**src/rtl/alu_issue_stage.sv**
```systemverilog
// Issue stage in front of the 8-bit ALU: operand read with result forwarding,
// registered ALU inputs, and commit of the ALU result and flags one edge later.
module alu_issue_stage #(
  parameter int unsigned NUM_REGS = 8,
  parameter bit          R0_ZERO  = 1'b1,
  localparam int unsigned AW      = $clog2(NUM_REGS)
) (
  input  logic          clk,
  input  logic          rst_n,
  input  logic          in_valid,
  output logic          in_ready,
  input  logic [3:0]    in_op,
  input  logic [AW-1:0] in_rd,
  input  logic [AW-1:0] in_rs1,
  input  logic [AW-1:0] in_rs2,
  input  logic [7:0]    in_imm,
  input  logic          in_use_imm,
  input  logic          hold,
  output logic [3:0]    alu_operation,
  output logic [7:0]    alu_operand1,
  output logic [7:0]    alu_operand2,
  input  logic [7:0]    alu_result,
  input  logic          alu_zero,
  input  logic          alu_overflow,
  input  logic          alu_carry,
  input  logic          alu_negative,
  output logic [3:0]    flags,
  output logic          commit_valid,
  output logic [AW-1:0] commit_rd,
  output logic [7:0]    commit_data,
  input  logic [AW-1:0] dbg_addr,
  output logic [7:0]    dbg_data
);

  logic          e_valid_q, e_valid_d;
  logic [AW-1:0] e_rd_q, e_rd_d;
  logic [3:0]    op_q, op_d;
  logic [7:0]    opa_q, opa_d;
  logic [7:0]    opb_q, opb_d;
  logic [3:0]    flags_q, flags_d;
  logic [7:0]    rf_q [NUM_REGS];

  logic          accept;
  logic          commit;
  logic          wr_en;
  logic [7:0]    rs1_val;
  logic [7:0]    rs2_val;

  // The instruction committing on this edge is the only possible RAW source,
  // so a single bypass from alu_result removes every hazard.
  function automatic logic [7:0] fwd(input logic [AW-1:0] r,
                                     input logic          ev,
                                     input logic [AW-1:0] erd,
                                     input logic [7:0]    res,
                                     input logic [7:0]    rf_val);
    if (R0_ZERO && (r == '0))
      return '0;
    else if (ev && (erd == r))
      return res;
    else
      return rf_val;
  endfunction

  assign accept = in_valid && !hold;
  assign commit = e_valid_q && !hold;
  assign wr_en  = commit && !(R0_ZERO && (e_rd_q == '0));

  always_comb begin
    rs1_val = fwd(in_rs1, e_valid_q, e_rd_q, alu_result, rf_q[in_rs1]);
    rs2_val = fwd(in_rs2, e_valid_q, e_rd_q, alu_result, rf_q[in_rs2]);
  end

  always_comb begin
    e_valid_d = e_valid_q;
    e_rd_d    = e_rd_q;
    op_d      = op_q;
    opa_d     = opa_q;
    opb_d     = opb_q;
    flags_d   = flags_q;
    if (commit)
      flags_d = {alu_negative, alu_carry, alu_overflow, alu_zero};
    if (accept) begin
      e_valid_d = 1'b1;
      e_rd_d    = in_rd;
      op_d      = in_op;
      opa_d     = rs1_val;
      opb_d     = in_use_imm ? in_imm : rs2_val;
    end else if (!hold) begin
      e_valid_d = 1'b0;
    end
  end

  always_ff @(posedge clk or negedge rst_n) begin
    if (!rst_n) begin
      e_valid_q <= 1'b0;
      e_rd_q    <= '0;
      op_q      <= '0;
      opa_q     <= '0;
      opb_q     <= '0;
      flags_q   <= '0;
    end else begin
      e_valid_q <= e_valid_d;
      e_rd_q    <= e_rd_d;
      op_q      <= op_d;
      opa_q     <= opa_d;
      opb_q     <= opb_d;
      flags_q   <= flags_d;
    end
  end

  always_ff @(posedge clk or negedge rst_n) begin
    if (!rst_n) begin
      for (int unsigned i = 0; i < NUM_REGS; i++)
        rf_q[i] <= '0;
    end else if (wr_en) begin
      rf_q[e_rd_q] <= alu_result;
    end
  end

  assign in_ready      = !hold;
  assign alu_operation = op_q;
  assign alu_operand1  = opa_q;
  assign alu_operand2  = opb_q;
  assign flags         = flags_q;
  assign commit_valid  = commit;
  assign commit_rd     = e_rd_q;
  assign commit_data   = alu_result;
  assign dbg_data      = (R0_ZERO && (dbg_addr == '0)) ? '0 : rf_q[dbg_addr];

endmodule

```
**config.mk**
```make
export PLATFORM = asap7
export DESIGN_NAME = alu_issue_stage
export DESIGN_NICKNAME = d
export VERILOG_FILES = /design/src/rtl/alu_issue_stage.sv
export SDC_FILE = /design/constraint.sdc
export NUM_CORES = 1
export LEC_CHECK = 0
export BUFFER_PORTS_ARGS = -buffer_cell BUFx2_ASAP7_75t_R
export CORE_MARGIN = 2
export CORE_UTILIZATION = 45
export CORNER = BC
export DETAILED_ROUTE_END_ITERATION = 8
export HOLD_SLACK_MARGIN = 8.0
export PLACE_DENSITY = 0.7
export SKIP_CTS_REPAIR_TIMING = 1
export SYNTH_ARGS = -nofsm -noshare
export SYNTH_HDL_FRONTEND = slang
export SYNTH_SLANG_ARGS = --single-unit
```
**constraint.sdc**
```tcl
# times in ps, capacitances in fF
create_clock -name clk -period 310 [get_ports clk]
set_input_delay 0 -clock clk [delete_from_list [all_inputs] [get_ports clk]]
set_output_delay 0 -clock clk [all_outputs]
set_load 0.5 [all_outputs]
```
==> PnR_summary.wiki, run 1 <==
{| class="wikitable"
! Metric !! Value
|-
| Vias in the first global route || roughly 5.9k
|-
| DP Worst Slack || 91.1 ps
|-
| Final #Nets || just over 900
|-
| Number of cells on the critical path || 5
|-
| CP Launch Point || commit_rd[1]
|-
| Pin count of the biggest net entering global routing || 50
|-
| TritonCTS Buffers || 9
|-
| Portion of the post-synthesis area used by sequential elements || between 30% and 40%
|-
| Reg2reg end || rf_q[31]
|-
| Yosys top cell area share || roughly 38%
|-
| Remaining routing DRC violations || 0
|-
| Class of the most critical setup path || reg2reg
|-
| Required time of the critical path || between 300 and 400 ps
|-
| Clock skew || between 5 and 6 ps
|-
| Post-synth cell types || 27
|-
| Crit path buf inv count || 2
|-
| Worst skew pair latency || 52 ps
|-
| Clock tree from TritonCTS || built
|-
| DR WL M3 || ~1.1 mm
|-
| Worst max-slew margin expressed relative to the limit || 46.5%
|-
| Largest delay share family, worst path || simple AND/OR/NAND/NOR gates
|-
| Starting utilization of the core area || between 40% and 50%
|-
| Count of endpoints failing setup in the final report || 0
|-
| Setup crit start kind || flop
|-
| Number of instances in the synthesized netlist || ~650
|-
| Global-route wire length before repair || ~3.2 mm
|-
| Type of the worst min-delay path || in2reg
|-
| Max cap viols || 0
|-
| Max Buffers Root-to-Sink || 2
|-
| Cell-by-cell listing of the critical path || INVx1 -> OR5x1 -> NAND2x1 -> OA21x2 -> BUFx2
|-
| Die area || 309 µm²
|-
| Cell type contributing the most total cell area after synthesis || DFFASRHQNx1
|-
| Routed vias || 7,079
|-
| Port Buf Inserts || 85
|-
| Root cell of the clock tree || BUFx4
|-
| Amount of wire on M4 after detailed routing || between 300 and 400 µm
|-
| Synthesis-to-layout area growth || 21.1%
|-
| Shortest period the worst path allows || about 240 ps
|-
| Gpl congestion || ~0.6
|-
| Internal power of the cells || between 1 and 1.5 mW
|-
| Arrival time reported for the critical path endpoint || approximately 280 ps
|-
| Diode count || 0
|-
| Area contributors post-synth || DFFASRHQNx1 38%, NAND2x1 10%, OA211x2 8.6%, AO21x1 7.6%, OA21x2 6.4%
|-
| Maximum net fanout on the critical path || 16
|-
| Total iterations of the first detailed-routing run || 4
|-
| Total routing usage reported by global routing || between 8 and 9%
|-
| Worst R2R Path Depth || 5
|-
| Endpoint class of the critical path || flop
|-
| Combinational fraction of design power || 42.3%
|-
| Deepest level of the CTS H-tree || 3
|-
| Share of the core filled with cells in the final layout || between 50 and 60%
|-
| Final period util || between 70% and 80%
|-
| Largest voltage drop on the vdd net || just over 0.004 V
|-
| Clk sink count || 84
|-
| Post-CTS clock slew at the launch and capture registers of the worst setup and hold paths || ~25 ps
|-
| Share of power burned in the clock network || roughly 16%
|-
| Final hold violation count || 0
|-
| Post-synthesis average cell area || between 0.1 and 0.15 µm²
|-
| Routed wire length per instance || ~2.4 µm
|-
| Leakage power summed over all cells || about 50 nW
|-
| Detailed Route WL || roughly 2.3 mm
|-
| Beginning of the worst register-to-register path || commit_rd[1]
|-
| Die boundary height || between 15 and 20 µm
|-
| Synth Register Bits || 84
|-
| Setup repair after global routing missed its margin || false
|-
| Switching pwr || ~0.65 mW
|-
| Largest stage delay, worst path || between 70 and 80 ps
|-
| Share of final-layout standard cells stronger than drive strength 1 || ~41%
|-
| Core footprint || approximately 180 µm²
|-
| Worst Hold Margin || between 8 and 9 ps
|-
| Area of the mapped netlist || ~83 µm²
|-
| Half-perimeter wire length after placement || 1.56 mm
|-
| Slowest stage cell on the critical path || OR5x1
|-
| Worst Max-Slew Pin Slew || roughly 170 ps
|-
| Share of total power consumed by net switching || between 30% and 40%
|-
| Power density over the cells || between 15,000 and 20,000 nW/µm²
|-
| Status || completed
|-
| Peak Freq || roughly 4000 MHz
|-
| Grt total ovfl || 0
|-
| Number of vias per cell after detailed routing || approximately 7.2
|-
| Number of top-level design ports || 86
|-
| Sequential cell fraction of total power || a little over two fifths
|-
| 1st-iter DRT viols || 184
|-
| Worst setup slack after layout || 66.8 ps
|-
| Capturing instance or port of the critical path || rf_q[31]
|-
| Max-slew violation total from the final report || 0
|-
| Width of the chip || 17.6 µm
|-
| Total routed wire length on the M2 layer || slightly below 800 µm
|-
| Number of synthesis warnings || 1
|-
| Antenna viol nets, final || 0
|-
| Total negative setup slack || 0 ps
|-
| Std cell rows || 49
|-
| Worst reg2reg setup slack || roughly 67 ps
|}
[flip-flops by register name, summed over array words and instances, names as in the netlist]
name	cells
e_valid_q	1
commit_rd	3
alu_operand1	8
flags	4
alu_operation	4
alu_operand2	8
rf_q	56
[logic make-up (layout without fill, tap and decap cells)]
kind of cell | Yosys count | after routing | share of synthesized area (%)
compound gates | 213 | 213 | 27.8
simple gates | 206 | 206 | 22.1
buf+inv | 144 | 288 | 10.4
flops | 84 | 84 | 38.4
xor+xnor | 6 | 6 | 1.21
other cells | 1 | 84 | 0.0528
[worst register-to-register path, stage delays in order, from the launching register on]
cell and delay, ps:
DFFASRHQNx1 63, INVx1 24, OR5x1 77, NAND2x1 34
OA21x2 18, BUFx2 13
[cell type report]
cell class,instances,area (µm²)
fill,964,78.2
tap,98,2.86
sequential,84,31.8
tie,84,3.67
clock inverter,5,0.685
timing repair buffer,192,14.1
clock buffer,11,1.39
multi-input combinational,425,42.4
inverter,80,3.50
[power by group through the flow]
stage               Combinational, mW  Sequential [mW]  Clock (mW)
global route                    0.805            0.773       0.298
finish                          0.768            0.763       0.285
floorplan                       0.608            0.752           0
CTS                             0.712            0.762       0.287
detailed placement              0.709            0.773           0
global placement                0.701            0.773           0
[metal layers]
metal  track usage [%]  vias up  part of all wire [%]
M5                2.77        0                   4.3
M7                   0        -                     0
M6                   0        0                     0
M4                2.20       73                    14
M2                19.4     3891                    34
M1                   -     2575                     -
M3                16.4      540                    47
[placed cells by master (no fill, tap or decap)]
cell type | synthesis | routed
OR5x1 | 3 | 3
BUFx12 | 0 | 2
OA22x2 | 3 | 3
BUFx3 | 16 | 4
AND3x2 | 2 | 2
XNOR2x2 | 3 | 3
NAND2x1 | 96 | 96
INVx5 | 0 | 1
OA222x2 | 5 | 5
OR4x1 | 7 | 7
BUFx6f | 3 | 1
OA211x2 | 61 | 61
DFFASRHQNx1 | 84 | 84
BUFx4 | 0 | 9
NOR2x1 | 42 | 42
AND3x1 | 10 | 10
OR2x2 | 10 | 10
OAI21x1 | 3 | 3
AO21x1 | 72 | 72
AO222x2 | 5 | 5
OR3x1 | 19 | 19
CKINVDCx5p33 | 0 | 1
AND2x2 | 10 | 10
INVx1 | 80 | 80
AO221x1 | 12 | 12
XNOR2x1 | 3 | 3
BUFx2 | 44 | 187
TIEHIx1 | 1 | 84
OA21x2 | 52 | 52
AND4x1 | 7 | 7
INVx4 | 0 | 3
[through the flow]
step / std cells / total power, mW / area [µm²]
after global routing: 979 / 1.88 / 100
after global placement: 861 / 1.47 / 90.9
final: 979 / 1.82 / 100
after CTS: 877 / 1.76 / 93.0
after floorplan: 737 / 1.36 / 86.5
after detailed placement: 861 / 1.48 / 90.9
[Yosys cell counts]
cell / instances
OAI21x1: 3
NOR2x1: 42
BUFx3: 16
BUFx4f: 1
BUFx6f: 3
OA21x2: 52
OA222x2: 5
XNOR2x1: 3
INVx1: 80
AO21x1: 72
AO221x1: 12
TIEHIx1: 1
OA211x2: 61
OR2x2: 10
XNOR2x2: 3
BUFx2: 44
OA22x2: 3
DFFASRHQNx1: 84
OR3x1: 19
AND3x1: 10
AND4x1: 7
AND3x2: 2
OR5x1: 3
AND2x2: 10
OR4x1: 7
NAND2x1: 96
AO222x2: 5
[how the worst min path moves through the flow]
stage                                 end           from  slack, ps  cells after the start
after floorplan           alu_operand1[0]          rst_n        -17                      0
after global placement           flags[0]       alu_zero         15                      2
after detailed placement         flags[2]      alu_carry         15                      2
after CTS                        flags[2]      alu_carry        -42                      2
after global routing             rf_q[41]  alu_result[1]          9                      5
final                           e_valid_q           hold          9                      6
Power figures use the tool's default switching activity.
==> run 2, diff against run 1 <==
--- a/config.mk
+++ b/config.mk
@@ -5,6 +5,7 @@
 export SDC_FILE = /design/constraint.sdc
 export NUM_CORES = 1
 export LEC_CHECK = 0
+export ABC_AREA = 1
 export BUFFER_PORTS_ARGS = -buffer_cell BUFx2_ASAP7_75t_R
 export CORE_MARGIN = 2
 export CORE_UTILIZATION = 45
==> constraint.sdc (replaced) <==
# times in ps, capacitances in fF
create_clock -name clk -period 230 [get_ports clk]
set_input_delay 0 -clock clk [delete_from_list [all_inputs] [get_ports clk]]
set_output_delay 0 -clock clk [all_outputs]
set_load 0.5 [all_outputs]
==> run 2 against run 1 <==
Net effect: final cell count is 12% higher; sequential power is 38% higher; clock-buffer cell count is 5 higher; fmax is 21% higher; non-clock buffer count is 41 higher; first-iteration DRC count is 22% higher; via count is 3.9% higher; hold slack better by 1.1 ps; clock skew is 2.7 ps lower; largest cell class unchanged; highest routed layer unchanged.
==> PnR_summary.wiki, run 2 <==
{| class="wikitable"
! Metric !! Value
|-
| Status || completed
|-
| Max reg flops || 56 (unchanged)
|-
| Synth cell count leaders || 131 x AO21x1, 100 x NOR2x1, 96 x INVx1, 84 x DFFASRHQNx1, 56 x OAI21x1
|-
| Share of total power consumed by net switching || 37.8% (+2.3 points)
|-
| Total routing usage reported by global routing || 7.95% (-0.42 points)
|-
| Required time of the critical path || 266 ps (-82 ps)
|-
| Pin count of the biggest net entering global routing || 85 (+70%)
|-
| Share of final-layout standard cells stronger than drive strength 1 || 32.9% (-7.8 points)
|-
| Area of the mapped netlist || 88.8 µm² (+7.1%)
|-
| Total iterations of the first detailed-routing run || 4 (unchanged)
|-
| CP Launch Point || e_valid_q
|-
| Die boundary height || 18.0 µm (+2.7%)
|-
| Area contributors post-synth || DFFASRHQNx1 36%, AO21x1 13%, NOR2x1 9.8%, OAI21x1 7.4%, AOI21x1 5.3%
|-
| Number of standard cells in the final layout excluding fillers || 1,095 (+12%)
|-
| Sequential cell fraction of total power || 40.8% (-1.2 points)
|-
| Maximum net fanout on the critical path || 16 (unchanged)
|-
| DP Worst Slack || 44.4 ps (-46.8 ps)
|-
| Count of endpoints failing setup in the final report || 0 (unchanged)
|-
| Worst max-slew margin expressed relative to the limit || 50.2% (+3.6 points)
|-
| Commonest non-fill, non-tap cells in the layout || 217 x BUFx2, 131 x AO21x1, 100 x NOR2x1
|-
| Root cell of the clock tree || BUFx4
|-
| Cell type contributing the most total cell area after synthesis || DFFASRHQNx1
|-
| Type of the worst min-delay path || in2reg
|-
| Share of the core filled with cells in the final layout || 56.6% (+0.35 points)
|-
| Clk sink count || 84 (unchanged)
|-
| Total negative setup slack || 0 ps (unchanged)
|-
| Reg2reg end || rf_q[16]
|-
| Largest delay share family, worst path || simple AND/OR/NAND/NOR gates
|-
| Share of power burned in the clock network || 14.7% (-1.0 points)
|-
| Beginning of the worst register-to-register path || e_valid_q
|-
| Endpoint class of the critical path || flop
|-
| Diode count || 0 (unchanged)
|-
| Worst setup slack after layout || 29.6 ps (-37.1 ps)
|-
| Clock tree from TritonCTS || built
|-
| Antenna viol nets, final || 0 (unchanged)
|-
| Max cap viols || 0 (unchanged)
|-
| Worst R2R Path Depth || 7 (+2)
|-
| Largest voltage drop on the vdd net || 0.00601 V (+46%)
|-
| Worst reg2reg setup slack || 30 ps (-37 ps)
|-
| Main synth FF type || DFFASRHQNx1
|-
| Port Buf Inserts || 85 (unchanged)
|-
| Routed vias || 7,353 (+3.9%)
|-
| Yosys top cell area share || 35.9% (-2.6 points)
|-
| Number of cells on the critical path || 7 (+2)
|-
| Number of top-level design ports || 86 (unchanged)
|-
| Final period util || 87.1% (+8.7 points)
|-
| Worst skew pair latency || 49 ps (-3 ps)
|-
| Detailed Route WL || 2.38 mm (+2.6%)
|-
| Switching pwr || 0.971 mW (+50%)
|-
| Final hold violation count || 0 (unchanged)
|-
| Gpl congestion || 0.613 (+2.6%)
|-
| Core footprint || 193 µm² (+7.8%)
|-
| Largest stage delay, worst path || 54 ps (-22 ps)
|-
| Share of synthesized registers carrying an async set or reset || 100% (unchanged)
|-
| Leakage power summed over all cells || 52.0 nW (+3.5%)
|-
| Combinational fraction of design power || 44.4% (+2.1 points)
|-
| Deepest level of the CTS H-tree || 3 (unchanged)
|-
| Grt total ovfl || 0 (unchanged)
|-
| Slowest stage cell on the critical path || DFFASRHQNx1
|-
| Portion of the post-synthesis area used by sequential elements || 35.9% (-2.6 points)
|-
| Routed wire length per instance || 2.18 µm (-8.2%)
|-
| Die area || 326 µm² (+5.5%)
|-
| Post-synthesis average cell area || 0.124 µm² (-2.5%)
|-
| Synthesis-to-layout area growth || 22.7%
|-
| Post-route cell area || 109 µm² (+8.5%)
|-
| Vias in the first global route || 5,829 (-0.75%)
|-
| Worst Hold Margin || 9.71 ps (+1.06 ps)
|-
| Arrival time reported for the critical path endpoint || 236 ps (-45 ps)
|-
| Cell-by-cell listing of the critical path || NOR2x2 -> AND2x4 -> AND3x1 -> BUFx3 -> NOR2x1 -> AO21x1 -> BUFx2
|-
| Synth Register Bits || 84 (unchanged)
|-
| Peak Freq || 4990 MHz (+21%)
|-
| Largest Register || rf_q
|-
| Most instantiated library cell after synthesis || AO21x1
|-
| Post-synth cell types || 30 (+11%)
|-
| Post-CTS clock slew at the launch and capture registers of the worst setup and hold paths || 20 ps (-6 ps)
|-
| Final #Nets || 1,029 (+12%)
|-
| Half-perimeter wire length after placement || 1.63 mm (+4.9%)
|-
| Internal power of the cells || 1.60 mW (+36%)
|-
| Width of the chip || 18.0 µm (+2.7%)
|-
| 1st-iter DRT viols || 225 (+22%)
|-
| Starting utilization of the core area || 46.1% (-0.30 points)
|-
| Std cell rows || 51 (+4.1%)
|-
| Setup crit start kind || flop
|-
| Overall power consumption || 2.57 mW (+41%)
|-
| Clock skew || 2.93 ps (-2.72 ps)
|-
| Max-slew violation total from the final report || 0 (unchanged)
|-
| TritonCTS Buffers || 9 (unchanged)
|-
| Most common cell after layout, fill and taps aside || BUFx2
|-
| Crit path buf inv count || 2 (unchanged)
|-
| Number of vias per cell after detailed routing || 6.72 (-7.1%)
|-
| Number of synthesis warnings || 1 (unchanged)
|-
| Post-placement cell count || 951 (+10%)
|-
| Worst Max-Slew Pin Slew || 159 ps (-11.6 ps)
|-
| Class of the most critical setup path || reg2reg
|-
| Setup repair after global routing missed its margin || false
|-
| Max Buffers Root-to-Sink || 2 (unchanged)
|-
| Capturing instance or port of the critical path || rf_q[16]
|-
| Power density over the cells || 23,600 nW/µm² (+30%)
|-
| Cell Area, Placed || 97.8 µm² (+7.6%)
|-
| Shortest period the worst path allows || 200 ps (-42.9 ps)
|-
| Number of instances in the synthesized netlist || 719 (+9.9%)
|-
| Global-route wire length before repair || 3.27 mm (+1.0%)
|-
| Remaining routing DRC violations || 0 (unchanged)
|}
==> run 2: cell types whose count changed in the layout (fill, tap and decap cells not counted), sizes merged, moves of 18 or more <==
cell	delta
AOI21	+40
AND2	+20
NOR2	+61
NAND2	-64
BUF	+46
OAI21	+53
INV	+18
OA211	-61
OA21	-24
AO21	+65
OR3	-19
==> run 2: power groups by stage <==
| stage | Sequential [mW] | Clock, mW | Combinational, mW |
|---|---|---|---|
| floorplan | 1.02 | 0 | 0.900 |
| global placement | 1.06 | 0 | 1.04 |
| detailed placement | 1.06 | 0 | 1.05 |
| CTS | 1.05 | 0.381 | 1.05 |
| global route | 1.06 | 0.397 | 1.20 |
| finish | 1.05 | 0.379 | 1.14 |
==> run 2: logic make-up after synthesis <==
group | share of synthesized area (%)
AO/OA/AOI/OAI | 32.1
XOR/XNOR | 0.722
buffers and inverters | 11.5
flip-flops | 35.9
other | 0.0492
AND/OR/NAND/NOR | 19.7
==> run 2: worst min path at each step <==
stage / startpoint / end / slack [ps] / cells past startpoint
finish: alu_result[2] / alu_operand2[2] / 10 / 6
global route: in_imm[6] / alu_operand2[6] / 9 / 7
CTS: alu_zero / flags[0] / -39 / 2
detailed placement: alu_zero / flags[0] / 15 / 2
global placement: alu_zero / flags[0] / 15 / 2
floorplan: rst_n / alu_operand1[0] / -17 / 0
==> run 2: worst register-to-register path, stage delays in order, from the launching register on <==
cell and delay (ps):
DFFASRHQNx1 54, NOR2x2 27, AND2x4 27, AND3x1 12
BUFx3 23, NOR2x1 18, AO21x1 13, BUFx2 13
==> run 2: area by class of cell <==
| type | count | area [µm²] |
|---|---|---|
| fillers | 1131 | 83.6 |
| multi-input cells | 474 | 46.7 |
| flip-flops and latches | 84 | 31.8 |
| repair buffers | 233 | 17.3 |
| inverters | 102 | 4.58 |
| tie cells | 84 | 3.67 |
| well taps | 102 | 2.97 |
| clock buffers | 16 | 1.85 |
==> run 2: per-layer routing <==
metal	vias up	wire (µm)	share of wire (%)	GRT usage (%)
M6	0	0	0	0
M4	89	246	10	2.07
M7	-	0	0	0
M1	2779	-	-	-
M5	0	106	4.4	2.61
M2	4027	854	36	18.6
M3	458	1180	49	15.5
